### config.mk
export PLATFORM = ihp-sg13g2
export DESIGN_NAME = mem_port_arbiter
export DESIGN_NICKNAME = d
export VERILOG_FILES = /design/src/rtl/mem_arb_pkg.sv /design/src/rtl/mem_arb_starve_ctr.sv /design/src/rtl/mem_port_arbiter.sv
export SDC_FILE = /design/constraint.sdc
export NUM_CORES = 1
export LEC_CHECK = 0
export ABC_AREA = 0
export BUFFER_PORTS_ARGS = -buffer_cell sg13g2_buf_2
export CAP_MARGIN = 10
export CORE_MARGIN = 22
export CORE_UTILIZATION = 32
export DETAILED_ROUTE_END_ITERATION = 10
export GPL_TIMING_DRIVEN = 0
export PLACE_DENSITY_LB_ADDON = 0.1
export SYNTH_ARGS = -nofsm -noshare
export SYNTH_HDL_FRONTEND = slang
export SYNTH_HIERARCHICAL = 1
export SYNTH_SLANG_ARGS = --single-unit
export TNS_END_PERCENT = 50
### constraint.sdc
create_clock -name clk -period 1.3 [get_ports clk]
set_input_delay 0.065 -clock clk [delete_from_list [all_inputs] [get_ports clk]]
set_output_delay 0.065 -clock clk [all_outputs]
set_load 0.03 [all_outputs]
### src/rtl/mem_arb_pkg.sv
// Shared types and constants for the unified-memory port arbiter.
package mem_arb_pkg;

    localparam int unsigned STARVE_CNT_W = 4;

    // Owner of the read response returning from memory this cycle.
    typedef enum logic [1:0] {
        RESP_NONE  = 2'd0,
        RESP_FETCH = 2'd1,
        RESP_DATA  = 2'd2
    } resp_owner_t;

endpackage

### src/rtl/mem_arb_starve_ctr.sv
// Counts consecutive denied fetch cycles and raises force_fetch_c once the
// limit is reached, so fetch cannot be starved by a stream of data accesses.
module mem_arb_starve_ctr
    import mem_arb_pkg::*;
#(
    parameter int unsigned MAX_STARVE = 4
) (
    input  logic clk,
    input  logic reset,
    input  logic fetch_req,
    input  logic fetch_gnt,
    output logic force_fetch_c
);

    localparam logic [STARVE_CNT_W-1:0] MAX_CNT = STARVE_CNT_W'(MAX_STARVE);

    logic [STARVE_CNT_W-1:0] starve_cnt_q;
    logic [STARVE_CNT_W-1:0] starve_cnt_d;

    // Saturating count of denied fetch cycles; any grant or idle fetch clears it.
    always_comb begin
        starve_cnt_d = starve_cnt_q;
        if (!fetch_req || fetch_gnt) begin
            starve_cnt_d = '0;
        end else if (starve_cnt_q != MAX_CNT) begin
            starve_cnt_d = starve_cnt_q + STARVE_CNT_W'(1);
        end
    end

    // Counter register with synchronous active-low reset.
    always_ff @(posedge clk) begin
        if (!reset) begin
            starve_cnt_q <= '0;
        end else begin
            starve_cnt_q <= starve_cnt_d;
        end
    end

    assign force_fetch_c = (starve_cnt_q == MAX_CNT);

endmodule

### src/rtl/mem_port_arbiter.sv
// Arbitrates one single-ported pipelined memory between the fetch port and
// the load/store port. Grants are combinational; read data returns one cycle
// after the grant to whichever port owned the access.
module mem_port_arbiter
    import mem_arb_pkg::*;
#(
    parameter int unsigned ADR_W      = 32,
    parameter int unsigned WORD_W     = 32,
    parameter int unsigned MAX_STARVE = 4
) (
    input  logic                  clk,
    input  logic                  reset,
    input  logic                  fetch_req,
    input  logic [ADR_W-1:0]      fetch_adr,
    input  logic                  fetch_kill,
    output logic                  fetch_gnt,
    output logic                  fetch_rvalid,
    output logic [WORD_W-1:0]     fetch_rdata,
    input  logic                  data_req,
    input  logic                  data_we,
    input  logic [ADR_W-1:0]      data_adr,
    input  logic [WORD_W-1:0]     data_wdata,
    input  logic [(WORD_W/8)-1:0] data_wmask,
    output logic                  data_gnt,
    output logic                  data_rvalid,
    output logic [WORD_W-1:0]     data_rdata,
    output logic                  mem_en,
    output logic                  mem_we,
    output logic [ADR_W-1:0]      mem_adr,
    output logic [WORD_W-1:0]     mem_wdata,
    output logic [(WORD_W/8)-1:0] mem_wmask,
    input  logic [WORD_W-1:0]     mem_rdata
);

    logic        force_fetch_c;
    resp_owner_t resp_owner_q;
    resp_owner_t resp_owner_d;

    mem_arb_starve_ctr #(
        .MAX_STARVE (MAX_STARVE)
    ) u_starve_ctr (
        .clk           (clk),
        .reset         (reset),
        .fetch_req     (fetch_req),
        .fetch_gnt     (fetch_gnt),
        .force_fetch_c (force_fetch_c)
    );

    // Grant selection: data by default, fetch when alone or starved; none in reset.
    always_comb begin
        fetch_gnt = 1'b0;
        data_gnt  = 1'b0;
        if (reset) begin
            fetch_gnt = fetch_req & (~data_req | force_fetch_c);
            data_gnt  = data_req & ~fetch_gnt;
        end
    end

    // Memory command driven by the granted port; idle memory sees all zeros.
    always_comb begin
        mem_en    = 1'b0;
        mem_we    = 1'b0;
        mem_adr   = '0;
        mem_wdata = '0;
        mem_wmask = '0;
        if (fetch_gnt) begin
            mem_en  = 1'b1;
            mem_adr = fetch_adr;
        end else if (data_gnt) begin
            mem_en    = 1'b1;
            mem_we    = data_we;
            mem_adr   = data_adr;
            mem_wdata = data_wdata;
            mem_wmask = data_we ? data_wmask : '0;
        end
    end

    // Next response owner: only unkilled fetches and loads expect data back.
    always_comb begin
        resp_owner_d = RESP_NONE;
        if (fetch_gnt && !fetch_kill) begin
            resp_owner_d = RESP_FETCH;
        end else if (data_gnt && !data_we) begin
            resp_owner_d = RESP_DATA;
        end
    end

    // Response owner register; reset drops any response in flight.
    always_ff @(posedge clk) begin
        if (!reset) begin
            resp_owner_q <= RESP_NONE;
        end else begin
            resp_owner_q <= resp_owner_d;
        end
    end

    assign fetch_rvalid = (resp_owner_q == RESP_FETCH);
    assign data_rvalid  = (resp_owner_q == RESP_DATA);
    assign fetch_rdata  = fetch_rvalid ? mem_rdata : '0;
    assign data_rdata   = data_rvalid  ? mem_rdata : '0;

endmodule

**Word level (Yosys, flattened, before mapping)**

Cells that the tools add are included.

- Add/subtract/negate cells: 1
- Bitwise logic cells: 6
- Muxes and demuxes: 17
- Equality and inequality tests: 4
- Reduce and logical (&&, ||, !) cells: 8

Operator list:

| cell | count |
|---|---|
| $mux 32 | 6 |
| $mux 4 | 3 |
| $mux 1 | 7 |
| $add 4x1->4 const B | 1 |
| $eq 4x3->1 const B | 1 |
| $ne 4x3->1 const B | 1 |
| $reduce_or 2->1 | 2 |
| $logic_not 1->1 | 3 |
| $not 1->1 | 3 |
| $and 1x1->1 | 2 |
| $eq 2x1->1 const B | 1 |
| $eq 2x2->1 const B | 1 |
| $logic_and 1x1->1 | 2 |
| $mux 2 | 1 |
| $logic_or 1x1->1 | 1 |
| $or 1x1->1 | 1 |

- Word-level logic and storage cells: 39
- Register bits after elaboration: 6
- Output and inout port bits: 138
- Input bits: 138

**Longest topological paths before layout**

Gate-level depths: netlist of the first run.

- Word-level depth: 9
- Depth in mapped cells: 8
- Gate-level depth less buffers: 6

**Hierarchy**

Netlist of the first run, hierarchy kept.

By module, submodules not included:

| module | instances | area each (um2) | sequential area each (um2) | cells an instance |
|---|---|---|---|---|
| mem_port_arbiter | 1 | 2,364.2 | 98.0 | 243 |
| mem_arb_starve_ctr | 1 | 346.6 | 196.0 | 17 |

**Worst setup path after synthesis of the first run**

OpenSTA, ideal clock, no wires.

- Kind: register to register
- Start: reg u_starve_ctr.starve_cnt_q[2]
- End: reg u_starve_ctr.starve_cnt_q[1]
- Setup time: 0.121 ns
- Data required time: 1.179 ns
- Cell stages (with the launch flop): 9
- Setup slack: 0.021 ns
- Clock period less this slack: 1.279 ns
- Arrival: 1.158 ns
- Buffers on the path: 2
- Cells stage by stage: dfrbpq_1 -> inv_4 -> nor4_2 -> o21ai_1 -> buf_4 -> buf_8 -> nor2_1 -> nand3b_1 -> nor2_1

- Cells in the longest elaborated chain, start to end: 6

RTL lines:

| item | line | RTL |
|---|---|---|
| from (decl) | mem_arb_starve_ctr.sv:17 | `logic [STARVE_CNT_W-1:0] starve_cnt_q;` |
| from (signal assigned) | mem_arb_starve_ctr.sv:35 | `starve_cnt_q <= starve_cnt_d;` |
| $eq 4x3->1 | mem_arb_starve_ctr.sv:39 | `assign force_fetch_c = (starve_cnt_q == MAX_CNT);` |
| named net force_fetch_c | mem_port_arbiter.sv:35 | `logic force_fetch_c;` |
| $or 1x1->1 | mem_port_arbiter.sv:54 | `fetch_gnt = fetch_req & (~data_req \| force_fetch_c);` |
| $and 1x1->1 | mem_port_arbiter.sv:54 |  |
| $mux 1 | mem_port_arbiter.sv:53 | `if (reset) begin` |
| named net fetch_gnt | mem_port_arbiter.sv:16 | `output logic fetch_gnt,` |
| $logic_or 1x1->1 | mem_arb_starve_ctr.sv:23 | `if (!fetch_req \|\| fetch_gnt) begin` |
| $reduce_or 2->1 (no source line) | n/a |  |

The timed path passes the listed nets, and every way through them passes these cells.
A chain may end at the register's enable or synchronous reset.

**Final worst setup path of the first run**

- Start: reg u_starve_ctr.starve_cnt_q[2]
- End: out mem_wdata[21]

- Cells in the longest elaborated chain, start to end: 8

RTL lines:

| item | line | RTL |
|---|---|---|
| $eq 4x3->1 * | mem_arb_starve_ctr.sv:39 |  |
| named net force_fetch_c | mem_port_arbiter.sv:35 |  |
| $or 1x1->1 * | mem_port_arbiter.sv:54 |  |
| $and 1x1->1 * | mem_port_arbiter.sv:54 |  |
| $not 1->1 | mem_port_arbiter.sv:55 | `data_gnt = data_req & ~fetch_gnt;` |
| $and 1x1->1 | mem_port_arbiter.sv:55 |  |
| $mux 1 | mem_port_arbiter.sv:53 |  |
| $mux 32 | mem_port_arbiter.sv:69 | `end else if (data_gnt) begin` |
| $mux 32 * | mem_port_arbiter.sv:66 | `if (fetch_gnt) begin` |
| to (decl) | mem_port_arbiter.sv:30 | `output logic [WORD_W-1:0] mem_wdata,` |

Mark *: on every way through the listed nets, which the timed path passes. The rest lies on a longest branch.

==> results_dict.tcl, run 1 <==
set metrics [dict create \
    status "complete, but fails checks" \
    min_path_type "in2reg" \
    synth.top_cell.area_share_pct 32.5 \
    path_clk_slew_ns 0.03 \
    arrival_ns 1.27 \
    min_period_over_period_pct 103 \
    max-slew-margin-rel_pct 92.6 \
    fin_ws_ns -0.0339 \
    syn2layout_area_growth_pct 121 \
    multi_input_area_um2 2020 \
    skew_ns 0.00422 \
    synth_xor_area_share_pct 1.61 \
    yosysUniqueCellTypes 23 \
    die_x_um 136 \
    stdcell_count 580 \
    period_needed_ns 1.33 \
    cts.sinks 6 \
    grt_pass1_wl_um 20500 \
    hold_slack_ns 0.0299 \
    grt-ovfl-total 0 \
    synth_seq_cells 6 \
    synth_common_cells "and2_1, o21ai_1, nand2_1, nand4_1, buf_1" \
    finish.instance_area_um2 6000 \
    violations "setup timing" \
    synth_comb_area_leader "simple AND/OR/NAND/NOR gates" \
    htree_levels 1 \
    fin_util_pct 72.2 \
    synth.most_common_cell "and2_1" \
    synth-compound-area-share_pct 11.4 \
    synth_cells 260 \
    n_antenna_cell 0 \
    dr_wl_metal4_um 391 \
    grt_max_degree 9 \
    crit_fanout 8 \
    num-nets-final 720 \
    wl_um 15900 \
    cts-buffers-inserted 3 \
    ios 276 \
    grt.total_usage_pct 10.4 \
    taps 0 \
    max_freq_mhz 750 \
    core_um2 8320 \
    hpwl_um 13800 \
    top_layer_used "Metal4" \
    setup_violations 36 \
    antenna_left 0 \
    dr_wl_metal3_um 6720 \
    vias 2835 \
    ys_warn_count 4 \
    die_h_um 136 \
    cts_buffer_depth 2 \
    rsz0062_at_grt "yes" \
    worstPathRequired_ns 1.24 \
    clock_latency_ns 0.16 \
    p_per_area_nw_per_um2 175 \
    ys.flop_type "dfrbpq_1" \
    synth_area_leaders "and2_1, nand4_1, o21ai_1" \
    regArea_um2 299 \
    ir_worst_vdd_mv 2.49 \
    place_ws_ns -0.247 \
    path_class "reg2out" \
    netlist_area_um2 2710 \
    rows 24 \
    wl_per_cell_um 27.4 \
    syn_avg_cell_area_um2 10.4 \
    maxCapViolations 0 \
    antenna_found_initial 0 \
    synth_top_area_cell "and2_1" \
    drive_above_1_share_pct 54.8 \
    drc 0 \
    seq_area_frac_synth_pct 10.8 \
    vias_per_cell 4.89 \
    finalMaxSlewViolations 0 \
    leakage_uw 0.200 \
    placed_cell_area_um2 5410 \
    cts_tree "done" \
    hold_viol_final 0 \
    synth-simple-area-share_pct 61.5 \
    dr.pass1.iters 4 \
    grt_pass1_vias 2668 \
    dieArea_um2 18500 \
    start_kind "flip-flop" \
    wl_metal2_um 8770 \
    gp_congestion 0.605 \
    first_iter_violations 115 \
    cts_root_buffer "buf_4" \
    dp.cells 564 \
    io_buffers 274 \
    drv_fanout 0 \
    tightest_slew_ns 0.186 \
    initial_core_util_pct 32.6 \
    synthMuxAreaShare_pct 0 \
    end_kind "output port" \
    final.fill_count 453 \
]
[layout by cell type, fill, tap and decap left out]
master    Yosys  routed
nand3b_1      1       1
and3_2        0       1
buf_16        0       6
and2_1       97      97
inv_1         3       3
buf_4         2      31
nand2_1      33      33
xor2_1        1       1
nor2_1        4       3
tiehi         2       6
dfrbpq_2      0       3
nand4_1      32      32
buf_1        13      38
dfrbpq_1      6       3
buf_8         6      10
nor4_2        1       1
xnor2_1       2       2
nor2_2        0       1
nor3_1        1       1
buf_2        10     262
nor3_2        1       1
o21ai_1      34      34
and3_1        5       4
nand2_2       1       1
nor2b_1       3       3
nand3_1       1       1
inv_4         1       1
[stage by stage]
stage / setup TNS, ns / total power (uW)
floorplan: 0 / 557
global placement: 0 / 831
detailed placement: -2.85 / 853
CTS: 0 / 1010
global route: -4.16 / 1100
finish: -0.465 / 1050
[cell families (layout without fill, tap and decap cells)]
family,Yosys count,in the layout
simple gates,180,180
buf+inv,35,351
compound gates,34,34
flops,6,6
xor+xnor,3,3
other cells,2,6
[cell type report]
cell class                 instances  share of cell area, %
tie                                6                  0.725
timing repair buffer             314                   53.3
sequential                         6                   4.99
clock buffer                       3                  0.725
inverter                           4                  0.453
buffer                            30                   6.13
multi-input combinational        217                   33.7
[worst max-delay path, cell delays in order (launching register included)]
cell and delay [ns]:
dfrbpq_2 0.20, inv_4 0.03, nor4_2 0.18, nand2_2 0.10, and3_2 0.13, buf_8 0.08
buf_16 0.07, buf_16 0.07, buf_16 0.07, and2_1 0.08, buf_8 0.09
[where the power goes]
part	switching (uW)	internal [uW]	total, uW
Combinational	340	323	663
Sequential	2.16	257	259
Clock	45.9	84.0	130
Total	388	663	1050
[final timing paths]
kind | depth (start not counted) | from | slack, ns | end
worst max-delay path | 10 | u_starve_ctr/starve_cnt_q[2] | -0.03 | mem_wdata[21]
worst min-delay path | 2 | fetch_kill | 0.03 | resp_owner_q[0]
worst max register to register | 10 | u_starve_ctr/starve_cnt_q[2] | 0.04 | u_starve_ctr/starve_cnt_q[2]
worst min register to register | 2 | u_starve_ctr/starve_cnt_q[1] | 0.34 | u_starve_ctr/starve_cnt_q[1]
[sequential cells by signal, indices dropped and copies added, names as in the netlist]
register                   cells
u_starve_ctr/starve_cnt_q      4
resp_owner_q                   2
[layer usage]
metal,vias to the layer above,track usage (%)
Metal4,0,0
Metal2,1278,27.9
Metal1,1496,-
Metal5,-,0
Metal3,61,15.5
[what timing repair did]
action	in CTS	in global routing
gates cloned	0	0
endpoints found under the setup margin	70	63
hold buffers	0	0
pin swaps	19	26
resized for setup	36	32
setup buffers	7	7
Power figures use the tool's default switching activity.
==> run 2: changes to the inputs <==
- GPL_TIMING_DRIVEN: 0 -> 1
==> run 2 against run 1 <==
The run now ends clean. Clock-buffer cell count did not move. Die area did not move. Register-to-register slack better by 0.17 ns. Combinational power shrank 13%. Clock skew fell by 0.0034 ns. First-iteration DRC count rose by 23%. Hold slack worse by 0.0067 ns. Cell count fell by 2.9%. Sequential cell count is the same. Largest cell class unchanged. Largest power group unchanged. Highest routed layer unchanged.
==> results_dict.tcl, run 2 (synthesis results as in run 1) <==
set metrics [dict create \
    grt_pass1_wl_um 19200 \
    taps 0 \
    clock_latency_ns 0.16 \
    grt_pass1_vias 2540 \
    cts.sinks 6 \
    layout_common_cells "buf_2, and2_1, buf_1" \
    wl_per_cell_um 26.0 \
    skew_ns 0.000812 \
    ir_worst_vdd_mv 1.41 \
    hold_slack_ns 0.0232 \
    status "finished clean" \
    r2r-start "u_starve_ctr/starve_cnt_q[2]" \
    n_antenna_cell 0 \
    critPathMaxStageDelay_ns 0.20 \
    htree_levels 1 \
    syn2layout_area_growth_pct 99.0 \
    min_period_over_period_pct 95.9 \
    grt_max_degree 9 \
    die_x_um 136 \
    end_kind "output port" \
    grt.total_usage_pct 9.78 \
    start_kind "flip-flop" \
    antenna_found_initial 0 \
    cts_tree "done" \
    path_clk_slew_ns 0.03 \
    min_path_type "in2reg" \
    cts_buffer_depth 2 \
    final_common_cell "buf_2" \
    arrival_ns 1.18 \
    startpoint "u_starve_ctr/starve_cnt_q[2]" \
    max_freq_mhz 802 \
    dieArea_um2 18500 \
    p_per_area_nw_per_um2 178 \
    leakage_uw 0.223 \
    max-slew-margin-rel_pct 92.1 \
    top_register "u_starve_ctr/starve_cnt_q" \
    drc 0 \
    ios 276 \
    tightest_slew_ns 0.197 \
    first_iter_violations 142 \
    drive_above_1_share_pct 53.5 \
    cts_root_buffer "buf_4" \
    cts-buffers-inserted 3 \
    drv_fanout 0 \
    hp-start "fetch_kill" \
    dr.pass1.iters 4 \
    vias 2655 \
    worstPathRequired_ns 1.24 \
    core_um2 8320 \
    num-nets-final 703 \
    finalMaxSlewViolations 0 \
    hpwl_um 13300 \
    setup_violations 0 \
    cp_cell_sequence "inv_4 -> nor4_2 -> o21ai_1 -> buf_4 -> buf_2 -> o21ai_1 -> buf_4" \
    antenna_left 0 \
    tns_ns 0 \
    io_buffers 275 \
    biggestRegsByFlops "u_starve_ctr/starve_cnt_q (4), resp_owner_q (2)" \
    wl_um 14600 \
    die_h_um 136 \
    crit_slowest_cell "dfrbpq_2" \
    largest_reg_flops 4 \
    path_class "reg2out" \
    rows 24 \
    vias_per_cell 4.72 \
    rsz0062_at_grt "yes" \
    grt-ovfl-total 0 \
    hold_viol_final 0 \
    crit_fanout 8 \
    period_needed_ns 1.25 \
    maxCapViolations 0 \
    initial_core_util_pct 32.6 \
    gp_congestion 0.595 \
]
## run 2: worst paths after layout
check | to | slack (ns) | cells past startpoint
setup reg to reg | u_starve_ctr/starve_cnt_q[3] | 0.21 | 7
hold reg to reg | u_starve_ctr/starve_cnt_q[0] | 0.30 | 1
setup / recovery | mem_adr[31] | 0.05 | 7
hold / removal | resp_owner_q[0] | 0.02 | 2
## run 2: what timing repair did
item                       in CTS  in global routing
pin swaps                       2                 15
setup endpoints to repair      52                 67
setup buffers                   1                  4
hold buffers                    0                  0
resized for setup               6                 19
gates cloned                    0                  0
## run 2: power by group
part	internal (uW)	switching, uW
combinational	257	318
sequential	256	3.24
clock	83.9	41.4
total	598	363
## run 2: critical path: cells and delay by family (launching register included)
kind | cells | cell delay [ns]
AO/OA/AOI/OAI | 2 | 0.23
AND/OR/NAND/NOR | 1 | 0.20
buffers and inverters | 4 | 0.40
flip-flops | 1 | 0.20
## run 2: cell type report
type | instances | area, um^2
repair buffers | 327 | 2960
inverters | 4 | 27.2
tie cells | 6 | 43.5
multi-input cells | 217 | 2020
fillers | 487 | 2920
flip-flops and latches | 6 | 298
clock buffers | 3 | 43.5
## run 2: layer usage
metal / track usage (%) / wire length (um) / up-vias
Metal1: - / - / 1463
Metal4: 0 / 303 / 0
Metal2: 25.7 / 8000 / 1143
Metal5: 0 / 0 / -
Metal3: 14.8 / 6310 / 49
## run 2: stage by stage
step           cell area (um^2)  worst slack [ns]  util (%)  cells  total power, uW
4_1_cts                    5290           0.00345      63.5    559              954
5_1_grt                    5390           -0.0367      64.9    563             1010
3_5_place_dp               5230            0.0947      62.8    555              824
6_report                   5390            0.0528      64.9    563              961
3_3_place_gp               5230             0.152      62.8    555              818
2_1_floorplan              2740            0.0210         -    264              557
==> run 3: changes to the inputs <==
- MAX_ROUTING_LAYER: not set -> Metal4
==> run 3 against run 2 <==
Cell count unchanged. Largest power group unchanged. Sequential power about the same. Core utilization about the same. Global-route usage increased by 3.9 points. Critical path type unchanged. Largest cell class unchanged. Clock skew about the same. Highest routed layer unchanged.
==> results_dict.tcl, run 3 (synthesis results as in run 1) <==
set metrics [dict create \
    cts_buffer_depth 2 \
    top_register "u_starve_ctr/starve_cnt_q" \
    cts_tree "done" \
    end_kind "output port" \
    gp_congestion 0.746 \
    hpwl_um 13300 \
    finish.instance_area_um2 5400 \
    rows 24 \
    min_path_type "in2reg" \
    maxCapViolations 0 \
    final_common_cell "buf_2" \
    grt_max_degree 9 \
    setup_violations 0 \
    largest_reg_flops 4 \
    cts_root_buffer "buf_4" \
    skew_ns 0.000725 \
    hold_viol_final 0 \
    dr.pass1.iters 4 \
    start_kind "flip-flop" \
    die_h_um 136 \
    hold_buffers 0 \
    final.fill_count 486 \
    period_needed_ns 1.24 \
    finalMaxSlewViolations 0 \
    ir_worst_vdd_mv 1.42 \
    biggestRegsByFlops "u_starve_ctr/starve_cnt_q (4), resp_owner_q (2)" \
    leakage_uw 0.223 \
    vias_per_cell 4.70 \
    fin_ws_ns 0.0557 \
    grt_pass1_wl_um 19200 \
    num-nets-final 703 \
    place_ws_ns 0.0947 \
    arrival_ns 1.18 \
    placed_cell_area_um2 5230 \
    ios 276 \
    p_total_uw 963 \
    cts.sinks 6 \
    grt-ovfl-total 0 \
    p_per_area_nw_per_um2 178 \
    antenna_left 0 \
    drive_above_1_share_pct 53.6 \
    n_antenna_cell 0 \
    min_period_over_period_pct 95.7 \
    initial_core_util_pct 32.6 \
    taps 0 \
    worstPathRequired_ns 1.24 \
    htree_levels 1 \
    fin_util_pct 64.9 \
    layout_common_cells "buf_2, and2_1, buf_1" \
    max_freq_mhz 804 \
    wl_per_cell_um 25.9 \
    first_iter_violations 130 \
    path_class "reg2out" \
    tightest_slew_ns 0.196 \
    die_x_um 136 \
    cts-buffers-inserted 3 \
    clock_latency_ns 0.16 \
    antenna_found_initial 0 \
    dieArea_um2 18500 \
    path_clk_slew_ns 0.03 \
    syn2layout_area_growth_pct 99.1 \
    grt_pass1_vias 2552 \
    grt.total_usage_pct 13.7 \
    drv_fanout 0 \
    max-slew-margin-rel_pct 92.2 \
    core_um2 8320 \
    status "finished clean" \
    wl_um 14600 \
    drc 0 \
    rsz0062_at_grt "yes" \
    crit_fanout 8 \
    vias 2648 \
    io_buffers 275 \
]
==> run 3: changes by cell type in the layout (fill, tap and decap cells not counted) <==
cell	change
buf_2	+1
buf_1	-1
==> run 3: worst paths after layout <==
check	end	start	slack (ns)	depth (start not counted)
worst max-delay path	mem_adr[31]	u_starve_ctr/starve_cnt_q[2]	0.06	7
worst min register to register	u_starve_ctr/starve_cnt_q[0]	u_starve_ctr/starve_cnt_q[0]	0.30	1
worst max register to register	u_starve_ctr/starve_cnt_q[3]	u_starve_ctr/starve_cnt_q[2]	0.21	7
worst min-delay path	resp_owner_q[0]	fetch_kill	0.02	2
==> run 3: metrics by stage <==
step,TNS [ns],hold WS [ns],instances
finish,0,0.0226,563
global route,-0.304,0.0157,563
CTS,0,0.0207,559
detailed placement,0,0.188,555
global placement,0,0.186,555
floorplan,0,0.118,264
==> run 3: final cells by class <==
class | instances | area [um^2] | area share (%)
Multi-Input combinational cell | 217 | 2020 | 37.4
Inverter | 4 | 27.2 | 0.504
Tie cell | 6 | 43.5 | 0.807
Timing Repair Buffer | 327 | 2960 | 54.9
Sequential cell | 6 | 298 | 5.51
Clock buffer | 3 | 43.5 | 0.807
==> run 3: report_power, final <==
group	switching, uW	internal (uW)	total (uW)
clock	42.4	83.9	126
sequential	3.23	256	260
combinational	319	258	577
total	365	598	963
==> run 3: timing repair <==
action                     CTS  global route
pin swaps                    2            15
setup buffers                1             4
gates cloned                 0             0
setup endpoints to repair   52            67
resized for setup            6            20
==> run 3: layer usage <==
metal | GRT usage, % | share of wire [%] | vias to the layer above | wire length (um)
Metal5 | - | 0 | - | 0
Metal4 | 0 | 1.3 | 0 | 188
Metal3 | 14.8 | 43 | 50 | 6310
Metal2 | 25.8 | 55 | 1136 | 8100
Metal1 | - | - | 1462 | -
==> run 3: worst max-delay path, cell delays in order, from the launching register on <==
cell,delay [ns]
dfrbpq_2,0.20
inv_4,0.03
nor4_2,0.20
o21ai_1,0.12
buf_4,0.12
buf_2,0.09
o21ai_1,0.11
buf_4,0.15
